File: src/rtl/id_ex_stage_reg.sv
// id_ex_stage_reg: ID/EX pipeline register with valid/ready flow control and a one-entry skid buffer.
// It also supports a synchronous flush and counts stalled cycles in a saturating counter.
// Ports:
//   clk, rst_n                  clock and asynchronous active-low reset
//   flush                       drops the held bundle and any bundle arriving in the same cycle
//   in_valid / in_ready         handshake on the decode side; in_ready comes from a flop
//   in_pc_plus4 .. in_ctrl      bundle fields arriving from decode
//   out_valid / out_ready       handshake on the execute side; out_valid comes from a flop
//   out_pc_plus4 .. out_ctrl    registered bundle fields presented to execute
//   stall_cnt                   saturating count of edges with out_valid=1 and out_ready=0
module id_ex_stage_reg #(
  parameter int DATA_W = 32,
  parameter int REG_W  = 5,
  parameter int CTRL_W = 8,
  parameter int CNT_W  = 16
) (
  input  logic              clk,
  input  logic              rst_n,
  input  logic              flush,
  input  logic              in_valid,
  output logic              in_ready,
  input  logic [DATA_W-1:0] in_pc_plus4,
  input  logic [DATA_W-1:0] in_rd1,
  input  logic [DATA_W-1:0] in_rd2,
  input  logic [DATA_W-1:0] in_imm,
  input  logic [REG_W-1:0]  in_rt,
  input  logic [REG_W-1:0]  in_rd,
  input  logic [CTRL_W-1:0] in_ctrl,
  output logic              out_valid,
  input  logic              out_ready,
  output logic [DATA_W-1:0] out_pc_plus4,
  output logic [DATA_W-1:0] out_rd1,
  output logic [DATA_W-1:0] out_rd2,
  output logic [DATA_W-1:0] out_imm,
  output logic [REG_W-1:0]  out_rt,
  output logic [REG_W-1:0]  out_rd,
  output logic [CTRL_W-1:0] out_ctrl,
  output logic [CNT_W-1:0]  stall_cnt
);
  localparam int W = 4*DATA_W + 2*REG_W + CTRL_W;
  // Bit 0 set means the main register holds data and bit 1 set means the skid register does.
  // This lets out_valid and in_ready come straight from the state flops.
  typedef enum logic [1:0] {EMPTY = 2'b00, FULL = 2'b01, SKID = 2'b11} state_t;
  state_t         r_state;
  state_t         w_next;
  logic [W-1:0]   r_main;
  logic [W-1:0]   r_skid;
  logic [W-1:0]   w_in;
  logic [CNT_W-1:0] r_stall_cnt;
  logic           w_in_fire;
  logic           w_out_fire;
  logic           w_load_main;
  logic           w_load_skid;
  assign w_in = {in_pc_plus4, in_rd1, in_rd2, in_imm, in_rt, in_rd, in_ctrl};
  assign {out_pc_plus4, out_rd1, out_rd2, out_imm, out_rt, out_rd, out_ctrl} = r_main;
  assign stall_cnt = r_stall_cnt;
  assign w_in_fire  = in_valid & in_ready;
  assign w_out_fire = out_valid & out_ready;
  always_ff @(posedge clk or negedge rst_n)
    if (!rst_n) r_state <= EMPTY;
    else        r_state <= w_next;
  always_comb begin
    w_next = r_state;
    if (flush) w_next = EMPTY;
    else
      case (r_state)
        EMPTY:   w_next = w_in_fire ? FULL : EMPTY;
        FULL:    w_next = (w_in_fire && !w_out_fire) ? SKID :
                          (!w_in_fire && w_out_fire) ? EMPTY : FULL;
        SKID:    w_next = w_out_fire ? FULL : SKID;
        default: w_next = EMPTY;
      endcase
  end
  always_comb begin
    out_valid   = r_state[0];
    in_ready    = ~r_state[1];
    // A flush blocks every payload load, so out_* keep their last value while the stage is empty.
    w_load_main = !flush && ((r_state == EMPTY && w_in_fire) ||
                             (r_state == FULL  && w_in_fire && w_out_fire) ||
                             (r_state == SKID  && w_out_fire));
    w_load_skid = !flush && r_state == FULL && w_in_fire && !w_out_fire;
  end
  always_ff @(posedge clk or negedge rst_n)
    if (!rst_n) begin
      r_main <= '0;
      r_skid <= '0;
    end else begin
      // When the skid register drains, it refills main first, so skid data never overtakes main data.
      if (w_load_main) r_main <= (r_state == SKID) ? r_skid : w_in;
      if (w_load_skid) r_skid <= w_in;
    end
  always_ff @(posedge clk or negedge rst_n)
    if (!rst_n) r_stall_cnt <= '0;
    else if (out_valid && !out_ready && r_stall_cnt != '1) r_stall_cnt <= r_stall_cnt + CNT_W'(1);
endmodule

File: config.mk
export PLATFORM = asap7
export DESIGN_NAME = id_ex_stage_reg
export DESIGN_NICKNAME = d
export VERILOG_FILES = /design/src/rtl/id_ex_stage_reg.sv
export SDC_FILE = /design/constraint.sdc
export NUM_CORES = 1
export LEC_CHECK = 0
export ABC_AREA = 0
export BUFFER_PORTS_ARGS = -buffer_cell BUFx2_ASAP7_75t_R
export CELL_PAD_IN_SITES_DETAIL_PLACEMENT = 1
export CELL_PAD_IN_SITES_GLOBAL_PLACEMENT = 2
export CORE_MARGIN = 3
export CORE_UTILIZATION = 38
export CORNER = WC
export DETAILED_ROUTE_END_ITERATION = 10
export PLACE_DENSITY = 0.9
export RECOVER_POWER = 25
export SLEW_MARGIN = 15
export SYNTH_ARGS = -nofsm -noshare
export SYNTH_HDL_FRONTEND = slang
export SYNTH_SLANG_ARGS = --single-unit
export TNS_END_PERCENT = 10
File: constraint.sdc
# times in ps, capacitances in fF
create_clock -name clk -period 516 [get_ports clk]
set_input_delay 77.4 -clock clk [delete_from_list [all_inputs] [get_ports clk]]
set_output_delay 77.4 -clock clk [all_outputs]
set_load 5 [all_outputs]
==> flow_metrics.py, run 1 <==
metrics = {
    "global_route": {
        "grt_overflow_total": 0,
        "grt_pass1_wl_um": 9300,
        "grt_usage": 0.0773,
        "grt_start_max_net_pins": 82,
        "first_global_vias": 16100,
    },
    "clock_tree": {
        "worstSkewPairLatency_ps": 129,
        "numClockSinks": 310,
        "clock_path_buffers": 3,
        "root_buffer": "BUFx8",
        "path_clk_slew_ps": 23,
        "ctsHtreeMaxLevel": 1,
        "cts_tree": "done",
        "cts_made_buffers": 20,
    },
    "synth": {
        "yosysTopAreaCellShare": 0.515,
        "yosys.area_share.adder": 0,
        "synth_area_leaders": "DFFASRHQNx1 52%, NOR2x1 11%, AOI21x1 7.6%",
        "syn_area_per_cell_um2": 0.150,
        "yosysWarnings": 1,
        "synth-compound-area-share": 0.263,
        "synthSimpleGateAreaFrac": 0.128,
        "synth-seq-cells": 310,
        "netlist_area_um2": 228,
        "synth_comb_area_leader": "compound AO/OA/AOI/OAI gates",
        "synth_cell_types": 27,
        "synth_area_leader_cell": "DFFASRHQNx1",
        "ys_seq_area_frac": 0.515,
        "synth_xor_area_frac": 0.00767,
        "synthesis.instances": 1524,
    },
    "min_path": {
        "worstHoldPathType": "in2reg",
    },
    "pwr": {
        "fin_total_pwr_mw": 1.82,
        "powerDensity_mw_per_mm2": 6430,
        "p_leak_nw": 2540,
        "ir_drop_mv": 1.99,
    },
    "timing": {
        "slew_headroom": -0.268,
        "hold_viol_final": 0,
        "max_clock_freq_mhz": 2010,
        "setup_ws_ps": 17.8,
        "clock-skew-final_ps": 12.8,
        "maxSlewViolCount": 118,
        "finalCritPeriodShare": 0.966,
        "hold_ws_ps": 9.05,
        "finalSetupViolCount": 0,
        "timing.setup.tns_ps": 0,
        "min_period_ps": 498,
        "worst_pin_slew_ps": 406,
        "rsz0062_at_grt": "no",
    },
    "placement": {
        "place_inst": 2263,
        "io_buffers": 314,
        "placed_area_um2": 263,
        "dp_slack_ps": 65.2,
        "gp_congestion": 0.554,
        "hpwl_um": 4450,
    },
    "drt": {
        "wire_per_inst_um": 2.52,
        "detail_route.iter0.violations": 360,
        "m4_length_um": 675,
        "postRouteAntennaNets": 0,
        "first_pass_iters": 6,
        "route.m3.wl_um": 3030,
        "vias_per_cell": 6.74,
        "routed_wl_um": 6190,
        "vias": 16500,
        "wirelength_m2_um": 2060,
        "remaining_drc_errors": 0,
    },
    "critical_path": {
        "arrival_ps": 586,
        "critPathLaunchType": "flip-flop",
        "crit_path_max_fanout": 73,
        "reg2reg_slack_ps": 18,
        "cp_slowest_stage_delay_ps": 132,
        "cp_slowest_cell": "DFFASRHQNx1",
        "cp.required_ps": 604,
        "path_class": "reg2reg",
        "cp_num_buf_inv": 1,
        "end_kind": "flip-flop",
        "path_cells": "NOR2x2, AO21x2, BUFx6f, OA21x2, AOI21x1",
        "critical_path.top_delay_family": "compound AO/OA/AOI/OAI gates",
    },
    "die": {
        "dieArea_um2": 930,
        "dieWidth_um": 30.5,
        "core_um2": 588,
        "start_util": 0.388,
        "die_y_um": 30.5,
        "boundaryPins": 315,
        "row_count": 89,
    },
    "outcome": {
        "violations": "slew limit",
        "status": "finished, violations left",
    },
    "layout": {
        "layout_common_cells": "491 x BUFx2, 310 x DFFASRHQNx1, 310 x TIEHIx1",
        "multi_input_area_um2": 90.8,
        "diodes": 0,
        "layout_commonest_cell": "BUFx2",
        "fin_util": 0.481,
        "final_layout_size_suffix_gt1_frac": 0.359,
        "area.sequential_um2": 118,
        "nFillCells": 3882,
        "nets": 2414,
        "stdcell_area_um2": 283,
        "area_growth_pct": 23.9,
        "stdcell_count": 2454,
    },
    "run": {
        "max_cap_viol_count": 0,
    },
}
-- power by group --
group          total, mW  internal (mW)  switching, mW  leakage, nW
clock network      0.451          0.250          0.201          173
logic              0.584          0.267          0.315         1570
registers          0.781          0.685         0.0949          794
-- worst min-delay path: cells and delay by family --
kind | cells | cell delay (ps)
AOI/OAI and AO/OA | 1 | 31
buffers and inverters | 2 | 52
-- Yosys cell counts (all sizes together) --
| cell | number |
|---|---|
| OA21 | 149 |
| AND3 | 4 |
| AO21 | 294 |
| AOI21 | 149 |
| INV | 168 |
| OR2 | 1 |
| OAI21 | 1 |
| OR5 | 1 |
| NOR3 | 1 |
| NOR2 | 300 |
| BUF | 114 |
| AND2 | 2 |
| NAND2 | 4 |
| XNOR2 | 10 |
| DFFASRHQN | 310 |
| AND4 | 4 |
| TIEHI | 1 |
| OR4 | 7 |
| OR3 | 4 |
-- sequential cells by signal, indices dropped and copies added (netlist names) --
name,cells
r_skid,146
r_state,2
stall_cnt,16
r_main,146
-- final timing paths --
check / to / from / depth (start not counted)
worst max register to register: r_main[131] / r_state[0] / 5
worst max-delay path: r_main[131] / r_state[0] / 5
min in group asynchronous: r_skid[65] / rst_n / 4
worst min register to register: stall_cnt[13] / stall_cnt[13] / 1
worst min-delay path: r_skid[11] / in_rd[3] / 3
max in group asynchronous: r_skid[81] / rst_n / 5
-- metal layers --
| metal | up-vias | part of all wire | global-route usage |
|---|---|---|---|
| M7 | - | 0 | 0 |
| M6 | 0 | 0 | 0 |
| M5 | 0 | 0.068 | 0.0305 |
| M4 | 244 | 0.11 | 0.0309 |
| M3 | 926 | 0.49 | 0.161 |
| M2 | 9277 | 0.33 | 0.155 |
| M1 | 6081 | - | - |
-- cells by family (layout without fill, tap and decap cells) --
family	count (synthesis)	in the layout
buf+inv	282	725
compound gates	593	593
flops	310	310
simple gates	328	328
xor+xnor	10	10
other cells	1	310
-- area by class of cell --
| class | instances | area share |
|---|---|---|
| Clock inverter | 6 | 0.00170 |
| Multi-Input combinational cell | 931 | 0.321 |
| Tie cell | 310 | 0.0480 |
| Clock buffer | 29 | 0.0274 |
| Tap cell | 178 | 0.0184 |
| Inverter | 168 | 0.0260 |
| Sequential cell | 310 | 0.416 |
| Timing Repair Buffer | 522 | 0.141 |
-- what timing repair did --
action                    in CTS  in global routing
setup buffers                  0                  0
hold endpoints to repair     317                  3
hold buffers                 154                  1
Note: power is estimated with default switching activity, not from simulation.
==> run 2: changes to the inputs <==
ABC_AREA = 1   (was 0)
ABC_CLOCK_PERIOD_IN_PS = 516   (was default)
CAP_MARGIN = 20   (was default)
PLACE_DENSITY = 0.92   (was 0.9)
==> flow_metrics.py, run 2 <==
metrics = {
    "drt": {
        "postRouteAntennaNets": 0,
        "routed_wl_um": 5970,
        "wire_per_inst_um": 2.33,
        "vias_per_cell": 6.44,
        "vias": 16500,
        "detail_route.iter0.violations": 356,
        "remaining_drc_errors": 0,
        "first_pass_iters": 4,
    },
    "critical_path": {
        "end_kind": "flip-flop",
        "path_cells": "NOR2x1, AND3x1, BUFx6f, BUFx6f, NOR2x1, AO21x1",
        "crit_path_max_fanout": 40,
        "cp_slowest_stage_delay_ps": 108,
        "arrival_ps": 585,
        "path_class": "reg2reg",
        "r2r-end": "r_skid[61]",
        "cp_slowest_cell": "DFFASRHQNx1",
        "cp-startpoint": "r_state[0]",
        "reg2reg_from": "r_state[0]",
        "reg2reg_slack_ps": 46,
        "r2r_cells": 6,
        "critPathLaunchType": "flip-flop",
        "endpoint": "r_skid[61]",
        "cp.required_ps": 630,
    },
    "synth": {
        "synth-compound-area-share": 0.192,
        "yosysTopAreaCellShare": 0.531,
        "yosys.area_share.adder": 0,
        "synth_cell_types": 23,
        "synth_area_leaders": "DFFASRHQNx1 53%, NOR2x1 12%, AO21x1 12%",
        "synth_comb_area_leader": "simple AND/OR/NAND/NOR gates",
        "synth_xor_area_frac": 0.00652,
        "synth_common_cells": "315 x NOR2x1, 310 x DFFASRHQNx1, 294 x AO21x1",
        "yosysMostFrequentCell": "NOR2x1",
        "async_flop_share": 1.00,
        "ys_seq_area_frac": 0.531,
        "ys.flop_type": "DFFASRHQNx1",
        "netlist_area_um2": 221,
        "syn_area_per_cell_um2": 0.143,
        "synthSimpleGateAreaFrac": 0.203,
        "yosysWarnings": 1,
        "synth-seq-cells": 310,
        "synth_area_leader_cell": "DFFASRHQNx1",
        "synthesis.instances": 1548,
    },
    "timing": {
        "finalSetupViolCount": 0,
        "clock-skew-final_ps": 13.0,
        "finalCritPeriodShare": 0.911,
        "min_period_ps": 470,
        "timing.setup.tns_ps": 0,
        "maxSlewViolCount": 160,
        "max_clock_freq_mhz": 2130,
        "worst_pin_slew_ps": 438,
        "hold_viol_final": 0,
        "rsz0062_at_grt": "no",
        "slew_headroom": -0.369,
    },
    "clock_tree": {
        "cts_tree": "done",
        "clock_path_buffers": 3,
        "path_clk_slew_ps": 23,
        "worstSkewPairLatency_ps": 131,
        "cts_made_buffers": 20,
        "numClockSinks": 310,
        "root_buffer": "BUFx8",
        "ctsHtreeMaxLevel": 1,
        "post_cts_resized": 0,
    },
    "placement": {
        "gp_congestion": 0.554,
        "io_buffers": 314,
        "hpwl_um": 4360,
    },
    "die": {
        "boundaryPins": 315,
        "die_y_um": 30.1,
        "start_util": 0.387,
        "core_um2": 572,
        "dieArea_um2": 908,
        "row_count": 88,
        "dieWidth_um": 30.1,
    },
    "layout": {
        "fin_util": 0.498,
        "area_growth_pct": 28.8,
        "final_layout_size_suffix_gt1_frac": 0.333,
        "nets": 2523,
        "layout_commonest_cell": "BUFx2",
        "diodes": 0,
        "layout_common_cells": "570 x BUFx2, 315 x NOR2x1, 310 x DFFASRHQNx1, 310 x TIEHIx1, 294 x AO21x1",
    },
    "global_route": {
        "first_global_vias": 16000,
        "grt_pass1_wl_um": 9020,
        "grt_start_max_net_pins": 57,
        "grt_overflow_total": 0,
        "grt_usage": 0.0765,
    },
    "pwr": {
        "p_leak_nw": 2580,
        "powerDensity_mw_per_mm2": 6150,
        "ir_drop_mv": 2.63,
        "fin_total_pwr_mw": 1.75,
    },
    "outcome": {
        "status": "finished, violations left",
        "violations": "slew limit",
    },
    "min_path": {
        "worstHoldPathType": "in2reg",
        "hold_depth": 3,
    },
    "run": {
        "max_cap_viol_count": 0,
    },
}
## run 2: final cells by class
type | instances | area, um^2
flip-flops and latches | 310 | 118
inverters | 170 | 7.51
fillers | 3883 | 287
well taps | 176 | 5.13
multi-input cells | 970 | 89.0
tie cells | 310 | 13.6
clock buffers | 30 | 7.61
repair buffers | 590 | 44.0
clock inverters | 4 | 0.948
## run 2: logic make-up (layout without fill, tap and decap cells)
kind of cell | Yosys count | in the layout
simple gates | 504 | 504
xor+xnor | 9 | 9
buf+inv | 267 | 794
flops | 310 | 310
other cells | 1 | 310
compound gates | 457 | 457
## run 2: what timing repair did
| action | CTS | global route |
|---|---|---|
| endpoints found under the hold margin | 215 | 11 |
| hold buffers | 214 | 11 |
| setup buffers | 0 | 0 |
## run 2: metrics by stage
| stage | instances | area, um^2 | setup slack [ps] | hold slack (ps) |
|---|---|---|---|---|
| 2_1_floorplan | 1857 | 235 | 71.9 | 49.2 |
| 3_3_place_gp | 2301 | 261 | 68.4 | 90.7 |
| 3_5_place_dp | 2301 | 261 | 64.7 | 91.3 |
| 4_1_cts | 2549 | 285 | 54.2 | 0.0289 |
| 5_1_grt | 2560 | 285 | 32.3 | 0.0463 |
| 6_report | 2560 | 285 | 45.9 | 6.76 |
## run 2: critical path: cells and delay by family (launching register included)
family / cells / cell delay [ps]
DFF: 1 / 108
buffers and inverters: 2 / 112
AOI/OAI and AO/OA: 1 / 38
and+or+nand+nor: 3 / 161
## run 2: where the power goes
group / switching, mW / leakage [nW] / total (mW) / internal [mW]
Combinational: 0.287 / 1670 / 0.534 / 0.245
Sequential: 0.113 / 737 / 0.770 / 0.656
Clock: 0.204 / 173 / 0.451 / 0.246
## run 2: per-layer routing
metal / GRT usage / vias up / wire, um
M5: 0.0229 / 2 / 320
M3: 0.159 / 875 / 2880
M2: 0.159 / 9180 / 2080
M6: 0 / 0 / 0
M4: 0.0320 / 225 / 688
M1: - / 6194 / -
M7: 0 / - / 0
## run 2: worst min path at each step
| stage | start | end | slack, ps |
|---|---|---|---|
| after floorplan | rst_n | r_main[0] | 49 |
| after global placement | stall_cnt[15] | stall_cnt[15] | 91 |
| after detailed placement | stall_cnt[15] | stall_cnt[15] | 91 |
| after CTS | in_imm[13] | r_skid[31] | 0.03 |
| after global routing | in_imm[13] | r_skid[31] | 0.05 |
| final | in_ctrl[0] | r_skid[0] | 7 |
==> run 3: changes to the inputs <==
BUFFER_PORTS_ARGS = default   (was -buffer_cell BUFx2_ASAP7_75t_R)
CORE_UTILIZATION = 42   (was 38)
DONT_BUFFER_PORTS = 1   (was default)
PLACE_DENSITY = 0.91   (was 0.92)
==> flow_metrics.py, run 3 (synthesis gave the netlist of run 2 again) <==
metrics = {
    "drt": {
        "wire_per_inst_um": 2.46,
        "vias_per_cell": 6.71,
        "m4_length_um": 690,
        "vias": 15500,
        "wirelength_m2_um": 1860,
        "first_pass_iters": 4,
        "remaining_drc_errors": 0,
        "postRouteAntennaNets": 0,
        "routed_wl_um": 5670,
        "route.m3.wl_um": 2760,
        "detail_route.iter0.violations": 380,
    },
    "outcome": {
        "status": "finished, violations left",
        "violations": "slew limit",
    },
    "timing": {
        "maxSlewViolCount": 95,
        "worst_pin_slew_ps": 403,
        "hold_viol_final": 0,
        "clock-skew-final_ps": 11.2,
        "timing.setup.tns_ps": 0,
        "max_clock_freq_mhz": 2020,
        "finalSetupViolCount": 0,
        "slew_headroom": -0.258,
        "finalCritPeriodShare": 0.957,
        "min_period_ps": 494,
        "rsz0062_at_grt": "no",
    },
    "placement": {
        "gp_congestion": 0.566,
        "place_inst": 1973,
        "hpwl_um": 3980,
        "io_buffers": 0,
        "placed_area_um2": 237,
    },
    "clock_tree": {
        "clock_path_buffers": 3,
        "path_clk_slew_ps": 24,
        "root_buffer": "BUFx8",
        "ctsHtreeMaxLevel": 1,
        "cts_made_buffers": 19,
        "numClockSinks": 310,
        "worstSkewPairLatency_ps": 125,
        "cts_hold_buf": 301,
        "postCtsSetupBuffers": 0,
        "cts_tree": "done",
    },
    "pwr": {
        "ir_drop_mv": 2.44,
        "seq_power_share": 0.447,
        "powerDensity_mw_per_mm2": 6450,
        "swShare": 0.348,
        "p_leak_nw": 2330,
        "power_frac_comb": 0.311,
        "power.switching_mw": 0.598,
        "power_frac_clock": 0.242,
        "p_int_mw": 1.12,
    },
    "global_route": {
        "grt_overflow_total": 0,
        "grt_usage": 0.0789,
        "grt_pass1_wl_um": 8580,
        "first_global_vias": 15300,
        "grt_start_max_net_pins": 123,
    },
    "die": {
        "dieArea_um2": 839,
        "die_y_um": 29.0,
        "core_um2": 519,
        "row_count": 84,
        "dieWidth_um": 29.0,
        "boundaryPins": 315,
        "start_util": 0.426,
    },
    "layout": {
        "layout_common_cells": "325 x BUFx2, 315 x NOR2x1, 310 x DFFASRHQNx1, 310 x TIEHIx1, 294 x AO21x1",
        "diodes": 0,
        "layout_commonest_cell": "BUFx2",
        "stdcell_area_um2": 267,
        "final_layout_size_suffix_gt1_frac": 0.258,
        "multi_input_area_um2": 89.0,
        "nets": 2281,
        "stdcell_count": 2309,
        "area.sequential_um2": 118,
        "area_growth_pct": 20.4,
        "nFillCells": 3507,
    },
    "critical_path": {
        "critPathLaunchType": "flip-flop",
        "arrival_ps": 611,
        "end_kind": "flip-flop",
        "reg2reg_slack_ps": 22,
        "cp.required_ps": 633,
        "crit_path_max_fanout": 48,
        "path_class": "reg2reg",
        "r2r_cells": 7,
    },
    "run": {
        "max_cap_viol_count": 0,
    },
    "min_path": {
        "worstHoldPathType": "in2reg",
        "hold_depth": 3,
    },
}
==> run 3: changes by cell type in the layout (fill, tap and decap cells not counted), sizes merged <==
cell / previous run / this run
INV: 172 / 177
BUF: 620 / 374
CKINVDC: 2 / 0
==> run 3: power groups by stage <==
stage | clock (mW) | combinational, mW | sequential [mW]
floorplan | 0 | 0.388 | 0.761
detailed placement | 0 | 0.434 | 0.775
CTS | 0.423 | 0.536 | 0.768
finish | 0.415 | 0.535 | 0.769
global placement | 0 | 0.418 | 0.772
global route | 0.438 | 0.564 | 0.777
==> run 3: critical path: stages (launching register included) <==
cell,delay [ps]
DFFASRHQNx1,109
NOR2x1,67
AND3x1,63
BUFx6f,43
BUFx6f,73
NOR2x1,36
AO21x1,39
BUFx2,30
==> run 3: final cells by class <==
cell class | instances | area share
Clock inverter | 7 | 0.00230
Clock buffer | 25 | 0.0252
Inverter | 170 | 0.0282
Tie cell | 310 | 0.0509
Timing Repair Buffer | 349 | 0.101
Sequential cell | 310 | 0.441
Multi-Input combinational cell | 970 | 0.334
Tap cell | 168 | 0.0184
==> run 3: worst paths after layout <==
kind | start | endpoint
max in group asynchronous | rst_n | r_main[141]
hold / removal | in_rd1[11] | r_skid[93]
setup reg to reg | r_state[0] | r_skid[51]
hold reg to reg | stall_cnt[15] | stall_cnt[15]
setup / recovery | r_state[0] | r_skid[51]
min in group asynchronous | rst_n | r_skid[59]
==> run 3: through the flow <==
stage | utilization | total power [mW] | setup WS [ps] | hold slack [ps]
after detailed placement | 0.457 | 1.21 | 47.4 | 53.3
after floorplan | - | 1.15 | 71.9 | 49.2
final | 0.514 | 1.72 | 22.1 | 8.16
after global placement | 0.456 | 1.19 | 52.7 | 64.0
after CTS | 0.514 | 1.73 | 27.7 | 0.302
after global routing | 0.514 | 1.78 | 1.72 | 0.471
==> run 3: routing by layer <==
metal / vias up / track usage / share of wire
M1: 5709 / - / -
M2: 8640 / 0.155 / 0.33
M3: 894 / 0.166 / 0.49
M4: 254 / 0.0365 / 0.12
M5: 0 / 0.0266 / 0.063
M6: 0 / 0 / 0
M7: - / 0 / 0
